This run uses the ASAP7 PDK with modified .lib files. The gates' delay, capacitance and power values were changed, so the results differ from those of the original ASAP7. The other PDK files (.lef, .gds, wire RC) are unchanged.

==> src/rtl/cp0_pkg.sv <==
// Shared CP0 definitions: register numbers, exception-type encodings from the
// exception stage, ExcCode values and Status/Cause bit positions.
package cp0_pkg;

    localparam logic [4:0] CP0_REG_BADVADDR = 5'd8;
    localparam logic [4:0] CP0_REG_COUNT    = 5'd9;
    localparam logic [4:0] CP0_REG_COMPARE  = 5'd11;
    localparam logic [4:0] CP0_REG_STATUS   = 5'd12;
    localparam logic [4:0] CP0_REG_CAUSE    = 5'd13;
    localparam logic [4:0] CP0_REG_EPC      = 5'd14;

    typedef enum logic [4:0] {
        EXC_TYPE_INT  = 5'b00000,
        EXC_TYPE_ADDR = 5'b00001,
        EXC_TYPE_OVF  = 5'b00010,
        EXC_TYPE_SYS  = 5'b00011,
        EXC_TYPE_BP   = 5'b00100,
        EXC_TYPE_ERET = 5'b00101,
        EXC_TYPE_RI   = 5'b10101
    } exc_type_e;

    localparam logic [4:0] EXCCODE_INT  = 5'h00;
    localparam logic [4:0] EXCCODE_ADEL = 5'h04;
    localparam logic [4:0] EXCCODE_ADES = 5'h05;
    localparam logic [4:0] EXCCODE_SYS  = 5'h08;
    localparam logic [4:0] EXCCODE_BP   = 5'h09;
    localparam logic [4:0] EXCCODE_RI   = 5'h0A;
    localparam logic [4:0] EXCCODE_OV   = 5'h0C;

    localparam int STATUS_IE_BIT  = 0;
    localparam int STATUS_EXL_BIT = 1;
    localparam int STATUS_IM_LO   = 8;
    localparam int STATUS_IM_HI   = 15;
    localparam int STATUS_BEV_BIT = 22;

    localparam int CAUSE_EXC_LO = 2;
    localparam int CAUSE_EXC_HI = 6;
    localparam int CAUSE_IP_LO  = 8;
    localparam int CAUSE_IP_HI  = 15;
    localparam int CAUSE_TI_BIT = 30;
    localparam int CAUSE_BD_BIT = 31;

    // True for the exception types that enter the handler (everything but eret
    // and unknown codes).
    function automatic logic is_fault_type(input logic [4:0] etype);
        logic hit;
        hit = 1'b0;
        case (etype)
            EXC_TYPE_INT, EXC_TYPE_ADDR, EXC_TYPE_OVF, EXC_TYPE_SYS,
            EXC_TYPE_BP, EXC_TYPE_RI: hit = 1'b1;
            default:                  hit = 1'b0;
        endcase
        return hit;
    endfunction

    function automatic logic [4:0] exc_code_of(input logic [4:0] etype, input logic is_store);
        logic [4:0] code;
        code = EXCCODE_INT;
        case (etype)
            EXC_TYPE_ADDR: code = is_store ? EXCCODE_ADES : EXCCODE_ADEL;
            EXC_TYPE_OVF:  code = EXCCODE_OV;
            EXC_TYPE_SYS:  code = EXCCODE_SYS;
            EXC_TYPE_BP:   code = EXCCODE_BP;
            EXC_TYPE_RI:   code = EXCCODE_RI;
            default:       code = EXCCODE_INT;
        endcase
        return code;
    endfunction

endpackage

==> src/rtl/cp0_timer.sv <==
// Count/Compare timer: Count advances every second cycle, TI latches on a
// Count==Compare match caused by a Count update and clears on a Compare write.
module cp0_timer
    import cp0_pkg::*;
(
    input  logic        clk,
    input  logic        resetn,
    input  logic        count_we,
    input  logic        compare_we,
    input  logic [31:0] wdata,
    output logic [31:0] count_o,
    output logic [31:0] compare_o,
    output logic        ti_o
);

    logic        tick_reg;
    logic [31:0] count_reg, count_next;
    logic [31:0] compare_reg, compare_next;
    logic        ti_reg, ti_next;
    logic        count_upd;

    always_comb begin
        count_next   = count_reg;
        count_upd    = 1'b0;
        compare_next = compare_reg;
        ti_next      = ti_reg;

        // A software reload takes the place of this cycle's increment.
        if (count_we) begin
            count_next = wdata;
            count_upd  = 1'b1;
        end else if (tick_reg) begin
            count_next = count_reg + 32'd1;
            count_upd  = 1'b1;
        end

        if (count_upd && (count_next == compare_reg)) begin
            ti_next = 1'b1;
        end

        if (compare_we) begin
            compare_next = wdata;
            ti_next      = 1'b0;
        end
    end

    always_ff @(posedge clk or negedge resetn) begin
        if (!resetn) begin
            tick_reg    <= 1'b0;
            count_reg   <= '0;
            compare_reg <= '0;
            ti_reg      <= 1'b0;
        end else begin
            tick_reg    <= ~tick_reg;
            count_reg   <= count_next;
            compare_reg <= compare_next;
            ti_reg      <= ti_next;
        end
    end

    assign count_o   = count_reg;
    assign compare_o = compare_reg;
    assign ti_o      = ti_reg;

endmodule

==> src/rtl/cp0_regfile.sv <==
// Coprocessor-0 register file: commits exceptions from MEM, serves MFC0/MTC0 and
// raises the interrupt request. The Count/Compare timer exists only with CP0_TIMER_EN.
module cp0_regfile
    import cp0_pkg::*;
#(
    parameter logic BEV_RESET = 1'b1
)(
    input  logic        clk,
    input  logic        resetn,
    input  logic        we_i,
    input  logic [4:0]  waddr_i,
    input  logic [31:0] wdata_i,
    input  logic [4:0]  raddr_i,
    output logic [31:0] rdata_o,
    input  logic [5:0]  int_i,
    input  logic        exception_i,
    input  logic [4:0]  exception_type_i,
    input  logic        is_in_delayslot_i,
    input  logic [31:0] pc_i,
    input  logic [31:0] badvaddr_i,
    input  logic        mem_we_i,
    output logic [31:0] epc_o,
    output logic [31:0] status_o,
    output logic [31:0] cause_o,
    output logic        int_req_o,
    output logic        timer_int_o
);

    logic [31:0] badvaddr_reg, badvaddr_next;
    logic [31:0] epc_reg, epc_next;
    logic [7:0]  status_im_reg, status_im_next;
    logic        status_exl_reg, status_exl_next;
    logic        status_ie_reg, status_ie_next;
    logic        cause_bd_reg, cause_bd_next;
    logic [4:0]  cause_exc_reg, cause_exc_next;
    logic [1:0]  cause_ip_sw_reg, cause_ip_sw_next;
    logic [5:0]  cause_ip_hw_reg;

    logic        is_fault;
    logic        is_eret;
    logic        mtc0_en;
    logic [31:0] count_val;
    logic [31:0] compare_val;
    logic        ti;

    // An exception commit in the same cycle swallows any MTC0.
    assign is_fault = exception_i && is_fault_type(exception_type_i);
    assign is_eret  = exception_i && (exception_type_i == EXC_TYPE_ERET);
    assign mtc0_en  = we_i && !exception_i;

`ifdef CP0_TIMER_EN
    cp0_timer u_timer (
        .clk        (clk),
        .resetn     (resetn),
        .count_we   (mtc0_en && (waddr_i == CP0_REG_COUNT)),
        .compare_we (mtc0_en && (waddr_i == CP0_REG_COMPARE)),
        .wdata      (wdata_i),
        .count_o    (count_val),
        .compare_o  (compare_val),
        .ti_o       (ti)
    );
`else
    assign count_val   = '0;
    assign compare_val = '0;
    assign ti          = 1'b0;
`endif

    always_comb begin
        badvaddr_next    = badvaddr_reg;
        epc_next         = epc_reg;
        status_im_next   = status_im_reg;
        status_exl_next  = status_exl_reg;
        status_ie_next   = status_ie_reg;
        cause_bd_next    = cause_bd_reg;
        cause_exc_next   = cause_exc_reg;
        cause_ip_sw_next = cause_ip_sw_reg;

        if (is_fault) begin
            cause_exc_next  = exc_code_of(exception_type_i, mem_we_i);
            status_exl_next = 1'b1;
            // Nested exceptions keep the outermost return address.
            if (!status_exl_reg) begin
                epc_next      = is_in_delayslot_i ? (pc_i - 32'd4) : pc_i;
                cause_bd_next = is_in_delayslot_i;
            end
            if (exception_type_i == EXC_TYPE_ADDR) begin
                badvaddr_next = badvaddr_i;
            end
        end else if (is_eret) begin
            status_exl_next = 1'b0;
        end else if (mtc0_en) begin
            case (waddr_i)
                CP0_REG_STATUS: begin
                    status_im_next  = wdata_i[STATUS_IM_HI:STATUS_IM_LO];
                    status_exl_next = wdata_i[STATUS_EXL_BIT];
                    status_ie_next  = wdata_i[STATUS_IE_BIT];
                end
                CP0_REG_CAUSE: cause_ip_sw_next = wdata_i[CAUSE_IP_LO+1:CAUSE_IP_LO];
                CP0_REG_EPC:   epc_next = wdata_i;
                default: ;
            endcase
        end
    end

    always_ff @(posedge clk or negedge resetn) begin
        if (!resetn) begin
            badvaddr_reg    <= '0;
            epc_reg         <= '0;
            status_im_reg   <= '0;
            status_exl_reg  <= 1'b0;
            status_ie_reg   <= 1'b0;
            cause_bd_reg    <= 1'b0;
            cause_exc_reg   <= '0;
            cause_ip_sw_reg <= '0;
            cause_ip_hw_reg <= '0;
        end else begin
            badvaddr_reg    <= badvaddr_next;
            epc_reg         <= epc_next;
            status_im_reg   <= status_im_next;
            status_exl_reg  <= status_exl_next;
            status_ie_reg   <= status_ie_next;
            cause_bd_reg    <= cause_bd_next;
            cause_exc_reg   <= cause_exc_next;
            cause_ip_sw_reg <= cause_ip_sw_next;
            cause_ip_hw_reg <= int_i;
        end
    end

    always_comb begin
        status_o = '0;
        status_o[STATUS_BEV_BIT]             = BEV_RESET;
        status_o[STATUS_IM_HI:STATUS_IM_LO]  = status_im_reg;
        status_o[STATUS_EXL_BIT]             = status_exl_reg;
        status_o[STATUS_IE_BIT]              = status_ie_reg;

        // The timer shares IP7 with hardware line 5.
        cause_o = '0;
        cause_o[CAUSE_BD_BIT]                = cause_bd_reg;
        cause_o[CAUSE_TI_BIT]                = ti;
        cause_o[CAUSE_IP_HI]                 = cause_ip_hw_reg[5] | ti;
        cause_o[CAUSE_IP_HI-1:CAUSE_IP_LO+2] = cause_ip_hw_reg[4:0];
        cause_o[CAUSE_IP_LO+1:CAUSE_IP_LO]   = cause_ip_sw_reg;
        cause_o[CAUSE_EXC_HI:CAUSE_EXC_LO]   = cause_exc_reg;
    end

    always_comb begin
        rdata_o = '0;
        case (raddr_i)
            CP0_REG_BADVADDR: rdata_o = badvaddr_reg;
            CP0_REG_COUNT:    rdata_o = count_val;
            CP0_REG_COMPARE:  rdata_o = compare_val;
            CP0_REG_STATUS:   rdata_o = status_o;
            CP0_REG_CAUSE:    rdata_o = cause_o;
            CP0_REG_EPC:      rdata_o = epc_reg;
            default:          rdata_o = '0;
        endcase
    end

    assign epc_o       = epc_reg;
    assign int_req_o   = (|(cause_o[CAUSE_IP_HI:CAUSE_IP_LO] & status_im_reg))
                         & status_ie_reg & ~status_exl_reg;
    assign timer_int_o = ti;

endmodule

==> config.mk <==
export PLATFORM = asap7
export DESIGN_NAME = cp0_regfile
export DESIGN_NICKNAME = d
export VERILOG_FILES = /design/src/rtl/cp0_pkg.sv /design/src/rtl/cp0_timer.sv /design/src/rtl/cp0_regfile.sv
export SDC_FILE = /design/constraint.sdc
export NUM_CORES = 1
export LEC_CHECK = 0
export BUFFER_PORTS_ARGS = -buffer_cell BUFx4_ASAP7_75t_R
export CAP_MARGIN = 20
export CORE_MARGIN = 1
export CORE_UTILIZATION = 25
export CORNER = WC
export DETAILED_ROUTE_END_ITERATION = 16
export GPL_ROUTABILITY_DRIVEN = 0
export HOLD_SLACK_MARGIN = 10.0
export PLACE_DENSITY_LB_ADDON = 0.1
export SLEW_MARGIN = 10
export SYNTH_ARGS = -nofsm -noshare
export SYNTH_HDL_FRONTEND = slang
export SYNTH_SLANG_ARGS = --single-unit
export WC_NLDM_LIB_FILES = /design/modified/asap7sc7p5t_AO_RVT_SS_nldm_211120.lib /design/modified/asap7sc7p5t_INVBUF_RVT_SS_nldm_220122.lib /design/modified/asap7sc7p5t_OA_RVT_SS_nldm_211120.lib /design/modified/asap7sc7p5t_SIMPLE_RVT_SS_nldm_211120.lib /design/modified/asap7sc7p5t_SEQ_RVT_SS_nldm_220123.lib
==> constraint.sdc <==
# times in ps, capacitances in fF
create_clock -name clk -period 450 [get_ports clk]
set_input_delay 67.5 -clock clk [delete_from_list [all_inputs] [get_ports clk]]
set_output_delay 67.5 -clock clk [all_outputs]
set_load 2 [all_outputs]
==> asap7_excerpts/config.mk <==
# From asap7/config.mk (excerpt)
# The design's config.mk overrides what is set with ?=.
export DONT_USE_CELLS          = *x1p*_ASAP7* *xp*_ASAP7*
export DONT_USE_CELLS          += SDF* ICG*
export IO_PLACER_H             ?= M4
export IO_PLACER_V             ?= M5
export MIN_ROUTING_LAYER       ?= M2
export MIN_CLK_ROUTING_LAYER   ?= M4
export MAX_ROUTING_LAYER       ?= M7
==> asap7_excerpts/tech.lef <==
# From asap7/lef/asap7_tech_1x_201209.lef (excerpt)
LAYER M2
  TYPE ROUTING ;
  DIRECTION HORIZONTAL ;
  WIDTH 0.018 ;
  PITCH 0.045 0.036 ;
END M2
LAYER M3
  TYPE ROUTING ;
  DIRECTION VERTICAL ;
  PITCH 0.036 ;
  WIDTH 0.018 ;
END M3
LAYER M4
  TYPE ROUTING ;
  DIRECTION HORIZONTAL ;
  PITCH 0.048 ;
  WIDTH 0.024 ;
END M4
LAYER M5
  TYPE ROUTING ;
  DIRECTION VERTICAL ;
  PITCH 0.048 ;
  WIDTH 0.024 ;
END M5
LAYER M6
  TYPE ROUTING ;
  DIRECTION HORIZONTAL ;
  PITCH 0.064 ;
  WIDTH 0.032 ;
END M6
LAYER M7
  TYPE ROUTING ;
  DIRECTION VERTICAL ;
  PITCH 0.064 ;
  WIDTH 0.032 ;
  TYPE ROUTING ;
  DIRECTION VERTICAL ;
END M7
# From asap7/lef/asap7sc7p5t_28_R_1x_220121a.lef (excerpt)
SITE asap7sc7p5t
  CLASS CORE ;
  SIZE 0.054 BY 0.270 ;
END asap7sc7p5t
==> asap7_excerpts/setRC.tcl <==
# From asap7/setRC.tcl (excerpt)
# kohm/um and fF/um, for estimates until the routed wires are extracted.
set_layer_rc -layer M2 -resistance 4.62311E-02 -capacitance 1.84542E-01
set_layer_rc -layer M3 -resistance 3.63251E-02 -capacitance 1.53955E-01
set_layer_rc -layer M4 -resistance 2.03083E-02 -capacitance 1.89434E-01
set_layer_rc -layer M5 -resistance 1.93005E-02 -capacitance 1.71593E-01
set_layer_rc -layer M6 -resistance 1.18619E-02 -capacitance 1.76146E-01
set_layer_rc -layer M7 -resistance 1.25311E-02 -capacitance 1.47030E-01
set_wire_rc -signal -resistance 3.23151E-02 -capacitance 1.73323E-01
set_wire_rc -clock -resistance 5.13971E-02 -capacitance 1.44549E-01
==> asap7_excerpts/modified/cells.lib <==
/* Modified .lib (not the original ASAP7 values) */
/* Excerpt of the modified library that the flow read. Cells: for some kinds of gate, the type with
   the most instances after synthesis of run 1. Some cells of the worst setup path after synthesis
   of run 1 are included. Delay tables are given for some arcs of that path, cut to the rows and
   columns near its slews and loads. Of an arc's conditions, only those that set its delay on the
   path are kept. The other tables are samples, cut to their first index points. Units and nominal
   conditions, the same in each file, are given once. Other cells, attributes and tables are
   omitted. */
/* /design/modified/asap7sc7p5t_AO_RVT_SS_nldm_211120.lib (modified) */
library (asap7sc7p5t_AO_RVT_SS_nldm_211120) {
  delay_model : table_lookup;
  capacitive_load_unit (1,ff);
  leakage_power_unit : "1pW";
  time_unit : "1ps";
  voltage_unit : "1V";
  nom_voltage : 0.63;
  lu_table_template (delay_template_7x7_x1) {
    variable_1 : input_net_transition;
    variable_2 : total_output_net_capacitance;
  }
  power_lut_template (power_template_7x7_x1) {
    variable_1 : input_transition_time;
    variable_2 : total_output_net_capacitance;
  }
  cell (AO21x1_ASAP7_75t_R) {
    area : 0.08748;
    leakage_power () {
      value : 1691.3;
    }
    pin (Y) {
      direction : output;
      function : "(A1 * A2) + (B)";
      max_capacitance : 46.08;
      timing () {
        related_pin : "A1";
        timing_sense : positive_unate;
        timing_type : combinational;
        cell_rise (delay_template_7x7_x1) {
          index_1 ("5, 10, 20");
          index_2 ("0.72, 1.44, 2.88");
          values ( \
            "31.6442, 38.3779, 50.7839", \
            "33.2636, 40.0012, 52.4055", \
            "36.3955, 43.0892, 55.4976" \
          );
        }
      }
      internal_power () {
        related_pin : "B";
        when : "(!A1 * !A2)";
        rise_power (power_template_7x7_x1) {
          index_1 ("5, 10, 20");
          index_2 ("0.72, 1.44");
          values ( \
            "0.0850444, 0.0878343", \
            "0.082581, 0.0854788", \
            "0.0780516, 0.0806156" \
          );
        }
      }
    }
    pin (A1) {
      direction : input;
      capacitance : 0.668858;
      rise_capacitance : 0.668858;
      fall_capacitance : 0.659178;
    }
    pin (A2) {
      direction : input;
      capacitance : 0.686728;
      rise_capacitance : 0.686418;
      fall_capacitance : 0.686728;
    }
    pin (B) {
      direction : input;
      capacitance : 0.687883;
      rise_capacitance : 0.682943;
      fall_capacitance : 0.687883;
    }
  }
}
/* /design/modified/asap7sc7p5t_INVBUF_RVT_SS_nldm_220122.lib (modified) */
library (asap7sc7p5t_INVBUF_RVT_SS_nldm_211120) {
  lu_table_template (delay_template_7x7_x1) {
    variable_1 : input_net_transition;
    variable_2 : total_output_net_capacitance;
  }
  power_lut_template (power_template_7x7_x1) {
    variable_1 : input_transition_time;
    variable_2 : total_output_net_capacitance;
  }
  cell (BUFx2_ASAP7_75t_R) {
    area : 0.0729;
    leakage_power () {
      value : 1584.16;
    }
    pin (Y) {
      direction : output;
      function : "A";
      max_capacitance : 92.16;
      timing () {
        related_pin : "A";
        timing_sense : positive_unate;
        timing_type : combinational;
        cell_rise (delay_template_7x7_x1) {
          index_1 ("5, 10, 20, 40, 80, 160");
          index_2 ("5.76, 11.52");
          values ( \
            "52.7496, 77.7835", \
            "55.1903, 80.3337", \
            "60.0855, 85.1302", \
            "69.2437, 94.176", \
            "83.27, 108.378", \
            "102.626, 127.886" \
          );
        }
      }
      internal_power () {
        related_pin : "A";
        rise_power (power_template_7x7_x1) {
          index_1 ("5, 10");
          index_2 ("1.44, 2.88, 5.76");
          values ( \
            "0.210878, 0.220483, 0.228", \
            "0.207963, 0.217246, 0.224843" \
          );
        }
      }
    }
    pin (A) {
      direction : input;
      capacitance : 0.521695;
      rise_capacitance : 0.521695;
      fall_capacitance : 0.521566;
    }
  }
  cell (INVx1_ASAP7_75t_R) {
    area : 0.04374;
    leakage_power () {
      value : 721.301;
    }
    pin (Y) {
      direction : output;
      function : "!A";
      max_capacitance : 46.08;
      timing () {
        related_pin : "A";
        timing_sense : negative_unate;
        timing_type : combinational;
        cell_fall (delay_template_7x7_x1) {
          index_1 ("80, 160");
          index_2 ("1.44, 2.88");
          values ( \
            "27.0941, 36.9834", \
            "36.8506, 50.4776" \
          );
        }
      }
    }
    pin (A) {
      direction : input;
      capacitance : 0.584554;
      rise_capacitance : 0.584554;
      fall_capacitance : 0.583893;
    }
  }
}
/* /design/modified/asap7sc7p5t_OA_RVT_SS_nldm_211120.lib (modified) */
library (asap7sc7p5t_OA_RVT_SS_nldm_211120) {
  lu_table_template (delay_template_7x7_x1) {
    variable_1 : input_net_transition;
    variable_2 : total_output_net_capacitance;
  }
  cell (OA22x2_ASAP7_75t_R) {
    area : 0.1458;
    pin (Y) {
      direction : output;
      function : "(A1 * B1) + (A1 * B2) + (A2 * B1) + (A2 * B2)";
      max_capacitance : 92.16;
      timing () {
        related_pin : "A2";
        timing_sense : positive_unate;
        timing_type : combinational;
        when : "(!A1 * B1 * !B2)";
        cell_rise (delay_template_7x7_x1) {
          index_1 ("40, 80, 160, 320");
          index_2 ("1.44, 2.88, 5.76");
          values ( \
            "57.0722, 64.8126, 78.4014", \
            "70.9831, 78.9438, 92.8109", \
            "90.2719, 98.5608, 112.576", \
            "116.302, 125.252, 139.944" \
          );
        }
      }
    }
    pin (A1) {
      direction : input;
      capacitance : 0.581335;
      rise_capacitance : 0.576592;
      fall_capacitance : 0.581335;
    }
    pin (A2) {
      direction : input;
      capacitance : 0.625208;
      rise_capacitance : 0.625132;
      fall_capacitance : 0.625208;
    }
    pin (B1) {
      direction : input;
      capacitance : 0.529862;
      rise_capacitance : 0.529862;
      fall_capacitance : 0.529413;
    }
    pin (B2) {
      direction : input;
      capacitance : 0.590341;
      rise_capacitance : 0.590341;
      fall_capacitance : 0.584362;
    }
  }
  cell (OAI22x1_ASAP7_75t_R) {
    area : 0.1458;
    leakage_power () {
      value : 2288.67;
    }
    pin (Y) {
      direction : output;
      function : "(!A1 * !A2) + (!B1 * !B2)";
      max_capacitance : 46.08;
    }
    pin (A1) {
      direction : input;
      capacitance : 1.13433;
      rise_capacitance : 1.12527;
      fall_capacitance : 1.13433;
    }
    pin (A2) {
      direction : input;
      capacitance : 1.29351;
      rise_capacitance : 1.29351;
      fall_capacitance : 1.2912;
    }
    pin (B1) {
      direction : input;
      capacitance : 1.0352;
      rise_capacitance : 1.0352;
      fall_capacitance : 1.03232;
    }
    pin (B2) {
      direction : input;
      capacitance : 1.19424;
      rise_capacitance : 1.19424;
      fall_capacitance : 1.18154;
    }
  }
}
/* /design/modified/asap7sc7p5t_SIMPLE_RVT_SS_nldm_211120.lib (modified) */
library (asap7sc7p5t_SIMPLE_RVT_SS_nldm_211120) {
  lu_table_template (delay_template_7x7_x1) {
    variable_1 : input_net_transition;
    variable_2 : total_output_net_capacitance;
  }
  cell (AND3x1_ASAP7_75t_R) {
    area : 0.08748;
    leakage_power () {
      value : 2397.4;
    }
    pin (Y) {
      direction : output;
      function : "(A * B * C)";
      max_capacitance : 46.08;
      timing () {
        related_pin : "A";
        timing_sense : positive_unate;
        timing_type : combinational;
        cell_rise (delay_template_7x7_x1) {
          index_1 ("5, 10, 20");
          index_2 ("0.72, 1.44");
          values ( \
            "23.3014, 27.5402", \
            "24.1809, 28.3948", \
            "26.1971, 30.4233" \
          );
        }
      }
    }
    pin (A) {
      direction : input;
      capacitance : 0.641942;
      rise_capacitance : 0.640044;
      fall_capacitance : 0.641942;
    }
    pin (B) {
      direction : input;
      capacitance : 0.598026;
      rise_capacitance : 0.598026;
      fall_capacitance : 0.587321;
    }
    pin (C) {
      direction : input;
      capacitance : 0.597101;
      rise_capacitance : 0.597101;
      fall_capacitance : 0.584328;
    }
  }
  cell (NAND2x1_ASAP7_75t_R) {
    area : 0.08748;
    leakage_power () {
      value : 1407.46;
    }
    pin (Y) {
      direction : output;
      function : "(!A) + (!B)";
      max_capacitance : 46.08;
      timing () {
        related_pin : "A";
        timing_sense : negative_unate;
        timing_type : combinational;
        cell_rise (delay_template_7x7_x1) {
          index_1 ("20, 40");
          index_2 ("2.88, 5.76");
          values ( \
            "27.9708, 43.0391", \
            "34.1151, 48.8858" \
          );
        }
      }
      timing () {
        related_pin : "B";
        timing_sense : negative_unate;
        timing_type : combinational;
        cell_fall (delay_template_7x7_x1) {
          index_1 ("20, 40");
          index_2 ("0.72, 1.44, 2.88, 5.76");
          values ( \
            "11.0584, 14.0302, 19.1749, 29.4247", \
            "14.274, 18.3549, 24.7794, 35.2607" \
          );
        }
      }
    }
    pin (A) {
      direction : input;
      capacitance : 1.16537;
      rise_capacitance : 1.16537;
      fall_capacitance : 1.12445;
    }
    pin (B) {
      direction : input;
      capacitance : 1.1648;
      rise_capacitance : 1.16468;
      fall_capacitance : 1.1648;
    }
  }
  cell (NOR2x1_ASAP7_75t_R) {
    area : 0.08748;
    leakage_power () {
      value : 1339;
    }
    pin (Y) {
      direction : output;
      function : "(!A * !B)";
      max_capacitance : 46.08;
      timing () {
        related_pin : "A";
        timing_sense : negative_unate;
        timing_type : combinational;
        cell_rise (delay_template_7x7_x1) {
          index_1 ("5, 10");
          index_2 ("0.72, 1.44");
          values ( \
            "10.4585, 13.9461", \
            "11.6826, 15.196" \
          );
        }
      }
    }
    pin (A) {
      direction : input;
      capacitance : 1.10004;
      rise_capacitance : 1.06832;
      fall_capacitance : 1.10004;
    }
    pin (B) {
      direction : input;
      capacitance : 1.11812;
      rise_capacitance : 1.11812;
      fall_capacitance : 1.1161;
    }
  }
  cell (OR4x1_ASAP7_75t_R) {
    area : 0.10206;
    leakage_power () {
      value : 950.314;
    }
    pin (Y) {
      direction : output;
      function : "(A) + (B) + (C) + (D)";
      max_capacitance : 46.08;
      timing () {
        related_pin : "A";
        timing_sense : positive_unate;
        timing_type : combinational;
        cell_rise (delay_template_7x7_x1) {
          index_1 ("5, 10, 20");
          index_2 ("0.72, 1.44, 2.88");
          values ( \
            "13.9199, 17.4436, 24.1942", \
            "15.2731, 18.7974, 25.5848", \
            "17.8262, 21.3579, 28.0668" \
          );
        }
      }
    }
    pin (A) {
      direction : input;
      capacitance : 0.664786;
      rise_capacitance : 0.664786;
      fall_capacitance : 0.661404;
    }
    pin (B) {
      direction : input;
      capacitance : 0.611856;
      rise_capacitance : 0.604177;
      fall_capacitance : 0.611856;
    }
    pin (C) {
      direction : input;
      capacitance : 0.607024;
      rise_capacitance : 0.597536;
      fall_capacitance : 0.607024;
    }
    pin (D) {
      direction : input;
      capacitance : 0.629935;
      rise_capacitance : 0.618349;
      fall_capacitance : 0.629935;
    }
  }
  cell (TIEHIx1_ASAP7_75t_R) {
    area : 0.04374;
    leakage_power () {
      value : 1.67021;
    }
    pin (H) {
      direction : output;
      function : "1";
    }
  }
  cell (XNOR2x2_ASAP7_75t_R) {
    area : 0.16038;
    leakage_power () {
      value : 4526.34;
    }
    pin (Y) {
      direction : output;
      function : "(A * B) + (!A * !B)";
      max_capacitance : 92.16;
      timing () {
        related_pin : "A";
        timing_sense : positive_unate;
        timing_type : combinational;
        when : "B";
        cell_rise (delay_template_7x7_x1) {
          index_1 ("5, 10");
          index_2 ("1.44, 2.88");
          values ( \
            "27.392, 32.4472", \
            "28.5288, 33.5858" \
          );
        }
      }
    }
    pin (A) {
      direction : input;
      capacitance : 0.884147;
      rise_capacitance : 0.883349;
      fall_capacitance : 0.884147;
    }
    pin (B) {
      direction : input;
      capacitance : 0.841615;
      rise_capacitance : 0.841615;
      fall_capacitance : 0.758175;
    }
  }
}
/* /design/modified/asap7sc7p5t_SEQ_RVT_SS_nldm_220123.lib (modified) */
library (asap7sc7p5t_SEQ_RVT_SS_nldm_220123) {
  lu_table_template (delay_template_7x7) {
    variable_1 : input_net_transition;
    variable_2 : total_output_net_capacitance;
  }
  power_lut_template (passive_power_template_7x1) {
    variable_1 : input_transition_time;
  }
  cell (DFFASRHQNx1_ASAP7_75t_R) {
    area : 0.37908;
    leakage_power () {
      value : 4965.44;
    }
    pin (QN) {
      direction : output;
      function : "IQN";
      max_capacitance : 46.08;
      timing () {
        related_pin : "CLK";
        timing_sense : non_unate;
        timing_type : rising_edge;
        cell_rise (delay_template_7x7) {
          index_1 ("5, 10");
          index_2 ("0.72, 1.44, 2.88");
          values ( \
            "65.6077, 72.6815, 84.4112", \
            "67.2102, 74.2968, 86.0232" \
          );
        }
      }
    }
    pin (CLK) {
      direction : input;
      capacitance : 0.447001;
      rise_capacitance : 0.447001;
      fall_capacitance : 0.446398;
      internal_power () {
        when : "(!D * !RESETN * !SETN * !QN)";
        rise_power (passive_power_template_7x1) {
          index_1 ("5, 10");
          values ( \
            "0.17406, 0.172771" \
          );
        }
      }
    }
    pin (D) {
      direction : input;
      capacitance : 0.543645;
      rise_capacitance : 0.543645;
      fall_capacitance : 0.537344;
    }
    pin (RESETN) {
      direction : input;
      capacitance : 0.725146;
      rise_capacitance : 0.725146;
      fall_capacitance : 0.722098;
    }
    pin (SETN) {
      direction : input;
      capacitance : 1.0572;
      rise_capacitance : 1.0572;
      fall_capacitance : 1.05668;
    }
    ff (IQN,IQNN) {
      clear : "!SETN";
      clocked_on : "CLK";
      next_state : "!D";
      preset : "!RESETN";
    }
  }
}
The following results are with the modified .lib, not the original.
# Cells and area after synthesis of run 1, for the excerpt's cell types
# lib_cell count area_um2
set synth_cells_by_type {}
lappend synth_cells_by_type {DFFASRHQNx1 87 32.980}
lappend synth_cells_by_type {INVx1 86 3.762}
lappend synth_cells_by_type {BUFx2 68 4.957}
lappend synth_cells_by_type {AO21x1 62 5.424}
lappend synth_cells_by_type {NOR2x1 50 4.374}
lappend synth_cells_by_type {OAI22x1 33 4.811}
lappend synth_cells_by_type {OR4x1 32 3.266}
lappend synth_cells_by_type {AND3x1 18 1.575}
lappend synth_cells_by_type {NAND2x1 13 1.137}
lappend synth_cells_by_type {OA22x2 12 1.750}
lappend synth_cells_by_type {XNOR2x2 10 1.604}
lappend synth_cells_by_type {TIEHIx1 1 0.044}
lappend synth_cells_by_type {{other types (28)} 176 20.572}
lappend synth_cells_by_type {{all cells} 648 86.255}

# Slew, load and delay along the worst setup path after synthesis of run 1
# Ideal clock, no wire load.
dict set report synth_path_start {
  path_kind {input to output}
  input_arrival_ps 67.5
}
# lib_cell pins edge_in_out in_slew_ps fanout load_fF arc_delay_ps out_arrival_ps
set synth_path_arcs {}
lappend synth_path_arcs {BUFx2 {A -> Y} {rise -> rise} 0.0 9 7.76 59.0 126.5}
lappend synth_path_arcs {INVx1 {A -> Y} {rise -> fall} 80.8 3 2.86 36.9 163.4}
lappend synth_path_arcs {NAND2x1 {A -> Y} {fall -> rise} 39.6 10 5.74 48.7 212.1}
lappend synth_path_arcs {BUFx2 {A -> Y} {rise -> rise} 75.6 10 10.26 101.3 313.4}
lappend synth_path_arcs {OA22x2 {A2 -> Y} {rise -> rise} 105.2 1 1.16 75.5 388.9}
lappend synth_path_arcs {NAND2x1 {B -> Y} {rise -> fall} 27.0 1 2.00 17.7 406.7}
dict set report synth_path_end {
  arrival_time_ps 406.7
  required_time_ps 382.5
  setup_slack_ps -24.2
}

The following results are with the modified .lib, not the original.
==> flow_metrics.env, run 1 <==
export IMPL_outcome="finished with violations"
export IMPL_violations="setup timing"
export IMPL_setup_tns_ps=-163
export IMPL_synth_seq_cells=87
export IMPL_io_pins=253
export IMPL_crit_chain="INVx1, AO22x2, OR4x1, AND3x1, BUFx6f"
export IMPL_finalMaxSlewViolations=0
export IMPL_grt_max_degree=38
export IMPL_die_x_um=20.6
export IMPL_core_area_um2=340
export IMPL_grt_util_all_layers_pct=8.42
export IMPL_place_ws_ps=-39.0
export IMPL_crit_path_start_kind="register"
export IMPL_hold_depth=3
export IMPL_peakVddDrop_mv=2.03
export IMPL_powerDensity_mw_per_mm2=5720
export IMPL_r2r_start="status_exl_reg"
export IMPL_p_leak_nw=1460
export IMPL_routed_wl_mm=2.98
export IMPL_die_area_um2=423
export IMPL_layout_drive_gt1_share_pct=44.2
export IMPL_rsz0062_at_grt="true"
export IMPL_grt_pass1_vias=7299
export IMPL_htreeDepth=3
export IMPL_crit_arrival_ps=412
export IMPL_setup_violations=11
export IMPL_wl_m2_mm=1.26
export IMPL_crit_path_max_fanout=3
export IMPL_rrSetupSlack_ps=12
export IMPL_hold_path_class="input port to register"
export IMPL_grt_overflow_total=0
export IMPL_synth_ff_type="DFFASRHQNx1"
export IMPL_slew_headroom_pct=57.2
export IMPL_grt_pass1_wl_mm=4.40
export IMPL_cts_buffer_depth=2
export IMPL_port_buffer_count=210
export IMPL_yosysUniqueCellTypes=40
export IMPL_antenna_left=0
export IMPL_cpPeakStageDelay_ps=95
export IMPL_syn_area_um2=86.3
export IMPL_syn_inst=648
export IMPL_crit_required_ps=383
export IMPL_n_antenna_cell=0
export IMPL_dpl_hpwl_mm=2.39
export IMPL_path_clk_slew_ps=59
export IMPL_hold_path_startpoint="waddr_i[0]"
export IMPL_fin_ws_ps=-29.8
export IMPL_rows=68
export IMPL_post_drt_wl_per_cell_um=2.44
export IMPL_drtIter0Drc=165
export IMPL_m4RoutedLength_um=215
export IMPL_utilization_pct=37.4
export IMPL_skew_ps=7.06
export IMPL_cts_sinks=87
export IMPL_worstReg2RegEnd="epc_o[31]"
export IMPL_dr_total_vias=7801
export IMPL_crit_path_top_delay_cell="DFFASRHQNx1"
export IMPL_layout_commonest_cell="BUFx4"
export IMPL_vias_per_cell=6.39
export IMPL_yosysSeqAreaShare_pct=38.2
export IMPL_holdWs_ps=23.7
export IMPL_path_class="register to primary output"
export IMPL_r2r_cells=7
export IMPL_dr_pass1_iters=3
export IMPL_syn_area_per_cell_um2=0.133
export IMPL_finalPower_uw=728
export IMPL_clockRootBuffer="BUFx4"
export IMPL_nets=1203
export IMPL_maxCapViolations=0
export IMPL_final_cell_mix="BUFx4, BUFx2, TIEHIx1, DFFASRHQNx1, INVx1"
export IMPL_cts_made_buffers=9
export IMPL_cts_tree="done"
export IMPL_wl_m3_mm=1.37
export IMPL_tightest_slew_ps=137
export IMPL_min_period_ps=480
export IMPL_hold_viol_final=0
export IMPL_syn2layout_area_growth_pct=47.6
export IMPL_yosys_warnings=1
export IMPL_initial_core_util_pct=25.4
export IMPL_async_flop_share_pct=100
export IMPL_end_kind="primary output"
export IMPL_die_h_um=20.6
export IMPL_fmax_mhz=2080
export IMPL_drc_errors=0
export IMPL_fin_crit_sh_pct=107
export IMPL_worstHoldEndpoint="status_ie_reg"
export IMPL_clk_latency_ps=134
[kinds of logic (layout without fill, tap and decap cells)]
| kind of cell | count (synthesis) | count (layout) | share of synthesized area, % |
|---|---|---|---|
| AOI/OAI and AO/OA | 178 | 178 | 24.5 |
| DFF | 87 | 87 | 38.2 |
| buffers and inverters | 175 | 485 | 12.8 |
| other | 2 | 129 | 0.101 |
| xor gates and xnor gates | 17 | 17 | 3.21 |
| and+or+nand+nor | 189 | 189 | 21.1 |
[power by group]
| group | internal [mW] | switching (mW) |
|---|---|---|
| clock network | 0.0844 | 0.0661 |
| logic | 0.212 | 0.131 |
| registers | 0.186 | 0.0476 |
| total | 0.482 | 0.245 |
[cell usage after synthesis, types with 2 or more instances]
library cell  instances  area share, %
NAND2x1              13            1.3
OR2x2                 8           0.81
XNOR2x2              10            1.9
BUFx2                68            5.7
AND2x2               11            1.1
OA21x2               13            1.5
OAI21x1              17            2.3
AND3x1               18            1.8
DFFASRHQNx1          87             38
OA22x2               12            2.0
OR5x1                12            1.6
AO22x1                4           0.61
AO221x1              13            2.2
OAI22x1              33            5.6
OR3x1                28            2.8
AO21x1               62            6.3
AND4x1                4           0.47
NAND3x1               5           0.93
BUFx6f                8            1.4
OA222x2               6            1.2
OR4x1                32            3.8
XNOR2x1               3           0.61
AND5x1                2           0.27
NOR3x1                4           0.74
XOR2x2                4           0.74
AO32x1               10            1.4
NOR2x1               50            5.1
BUFx3                11            1.1
AOI21x1               4           0.54
INVx1                86            4.4
[final cells by class]
cell class                      instances  area, um^2
Multi-Input combinational cell        384        42.4
Sequential cell                        87        33.0
Clock buffer                           13        1.65
Tap cell                              136        3.97
Clock inverter                          3       0.277
Inverter                               86        3.82
Fill cell                            1825         213
Tie cell                              129        5.64
Timing Repair Buffer                  383        36.6
[per-layer routing]
metal | vias to the layer above | share of wire (%) | global-route usage [%]
M2 | 4274 | 42 | 20.1
M7 | - | 0 | 0
M4 | 153 | 7.2 | 2.56
M1 | 2966 | - | -
M6 | 0 | 0 | 0
M5 | 0 | 4.7 | 2.85
M3 | 408 | 46 | 15.7
[timing repair]
item	4_1_cts	5_1_grt
hold endpoints to repair	107	7
hold buffers	72	5
gates cloned	2	2
setup buffers	31	9
pin swaps	16	14
setup endpoints to repair	32	39
[how the worst max path moves through the flow]
stage	from	to	slack (ps)	depth (start not counted)
floorplan	raddr_i[2]	rdata_o[15]	-0.6	6
global placement	exception_type_i[4]	epc_o[27]	-36	6
detailed placement	exception_type_i[2]	epc_o[20]	-39	6
CTS	status_im_reg[4]	int_req_o	-35	5
global route	status_im_reg[4]	int_req_o	-51	5
finish	status_im_reg[4]	int_req_o	-30	5
[metrics by stage]
stage / instances / area [um^2]
floorplan: 775 / 91.9
detailed placement: 1085 / 115
finish: 1221 / 127
CTS: 1205 / 126
global route: 1221 / 127
global placement: 1085 / 115
[critical path, delay by kind of cell, from the launching register on]
kind,cells,cell delay [ps]
DFF,1,95
buffers and inverters,2,55
AOI/OAI and AO/OA,1,55
and+or+nand+nor,2,69
Note: power is estimated with default switching activity, not from simulation.
==> run 2: changes to the inputs <==
PLACE_DENSITY_LB_ADDON = 0.25   (was 0.1)
The following results are with the modified .lib, not the original.
==> flow_metrics.env, run 2 (synthesized netlist as in run 1, its figures left out) <==
export IMPL_utilization_pct=37.5
export IMPL_finalMaxSlewViolations=0
export IMPL_dr_pass1_iters=4
export IMPL_layout_drive_gt1_share_pct=44.2
export IMPL_final_cells=1217
export IMPL_worst_path_buf_inv=2
export IMPL_wl_m3_mm=1.36
export IMPL_cts_made_buffers=9
export IMPL_cpPeakStageDelay_ps=94
export IMPL_powerDensity_mw_per_mm2=5600
export IMPL_grt_overflow_total=0
export IMPL_syn2layout_area_growth_pct=47.8
export IMPL_dpl_hpwl_mm=2.35
export IMPL_place_ws_ps=-41.7
export IMPL_post_drt_wl_per_cell_um=2.43
export IMPL_wl_m2_mm=1.19
export IMPL_grt_pass1_wl_mm=4.32
export IMPL_crit_arrival_ps=402
export IMPL_finalPower_uw=713
export IMPL_outcome="finished with violations"
export IMPL_fin_ws_ps=-19.1
export IMPL_die_h_um=20.6
export IMPL_tightest_slew_ps=162
export IMPL_crit_chain="INVx1, AO22x1, OR4x1, AND3x1, BUFx6f"
export IMPL_hold_viol_final=0
export IMPL_vias_per_cell=6.58
export IMPL_m4RoutedLength_um=267
export IMPL_initial_core_util_pct=25.4
export IMPL_layout_commonest_cell="BUFx4"
export IMPL_die_x_um=20.6
export IMPL_crit_required_ps=383
export IMPL_min_period_ps=469
export IMPL_core_area_um2=340
export IMPL_final_cell_mix="BUFx4, BUFx2, TIEHIx1, DFFASRHQNx1, INVx1"
export IMPL_end_kind="primary output"
export IMPL_path_clk_slew_ps=53
export IMPL_htreeDepth=3
export IMPL_p_leak_nw=1480
export IMPL_n_antenna_cell=0
export IMPL_rows=68
export IMPL_path_delay_family="flip-flops"
export IMPL_cts_buffer_depth=2
export IMPL_clockRootBuffer="BUFx4"
export IMPL_crit_path_max_fanout=3
export IMPL_fmax_mhz=2130
export IMPL_crit_path_start_kind="register"
export IMPL_path_class="register to primary output"
export IMPL_grt_util_all_layers_pct=8.27
export IMPL_drtIter0Drc=119
export IMPL_cts_sinks=87
export IMPL_antenna_left=0
export IMPL_fin_crit_sh_pct=104
export IMPL_die_area_um2=423
export IMPL_drc_errors=0
export IMPL_io_pins=253
export IMPL_setup_violations=6
export IMPL_cts_tree="done"
export IMPL_hold_path_class="input port to register"
export IMPL_slew_headroom_pct=49.4
export IMPL_peakVddDrop_mv=1.61
export IMPL_dr_total_vias=8005
export IMPL_clk_latency_ps=133
export IMPL_crit_path_top_delay_cell="DFFASRHQNx1"
export IMPL_dp_cells=1088
export IMPL_maxCapViolations=0
export IMPL_n_fill_cell=1756
export IMPL_rsz0062_at_grt="true"
export IMPL_grt_pass1_vias=7450
export IMPL_routed_wl_mm=2.96
export IMPL_nets=1200
export IMPL_violations="setup timing"
export IMPL_port_buffer_count=210
export IMPL_skew_ps=6.91
export IMPL_grt_max_degree=32
==> run 2: changes by cell type in the layout (fill, tap and decap cells not counted), moves of 2 or more <==
| cell | change |
|---|---|
| BUFx2 | +2 |
| INVx5 | -2 |
| INVx2 | +2 |
| BUFx10 | -2 |
| BUFx6f | +4 |
| BUFx3 | -8 |
| BUFx5 | -2 |
| INVx1 | -2 |
| BUFx4f | +4 |
==> run 2: power breakdown <==
group / switching [mW] / total (mW) / internal [mW]
sequential: 0.0458 / 0.232 / 0.186
clock: 0.0598 / 0.138 / 0.0779
combinational: 0.133 / 0.344 / 0.210
==> run 2: final cells by class <==
| type | instances | area, um^2 | area share [%] |
|---|---|---|---|
| clock buffers | 15 | 1.66 | 1.30 |
| well taps | 136 | 3.97 | 3.11 |
| flip-flops and latches | 87 | 33.0 | 25.9 |
| multi-input cells | 384 | 42.4 | 33.3 |
| repair buffers | 380 | 36.9 | 29.0 |
| tie cells | 129 | 5.64 | 4.43 |
| inverters | 86 | 3.85 | 3.02 |
==> run 2: metrics by stage <==
step / setup TNS, ps / hold slack [ps] / cell area, um^2
floorplan: -2.18 / 42.9 / 91.9
global placement: -1382 / 87.1 / 116
detailed placement: -1518 / 87.6 / 116
CTS: -137 / 10.3 / 126
global route: -241 / 10.2 / 127
finish: -89.8 / 21.1 / 127
==> run 2: worst paths after layout <==
kind / from / endpoint / slack (ps) / depth (start not counted)
worst max register to register: status_exl_reg / epc_o[19] / 6 / 7
worst min register to register: epc_o[1] / epc_o[1] / 87 / 2
worst max-delay path: status_im_reg[7] / int_req_o / -19 / 5
worst min-delay path: is_in_delayslot_i / cause_bd_reg / 21 / 3
max in group asynchronous: resetn / status_im_reg[4] / 271 / 4
min in group asynchronous: resetn / epc_o[6] / 29 / 3
==> run 2: routing by layer <==
metal / GRT usage [%] / up-vias / part of all wire [%]
M1: - / 2958 / -
M2: 19.5 / 4358 / 40
M3: 15.7 / 537 / 46
M4: 2.47 / 150 / 9.0
M5: 2.84 / 2 / 4.8
M6: 0 / 0 / 0
M7: 0 / - / 0
==> run 2: repair_timing <==
action / CTS / global route
cloned: 3 / 2
setup buffers: 28 / 8
gates resized for setup: 32 / 28
endpoints found under the setup margin: 29 / 30
hold endpoints to repair: 108 / 3
pin swaps: 10 / 19
hold buffers: 71 / 3
==> run 2: worst min-delay path, stage by stage <==
cell and delay, ps:
BUFx4 53, AND2x2 27, AO21x1 33
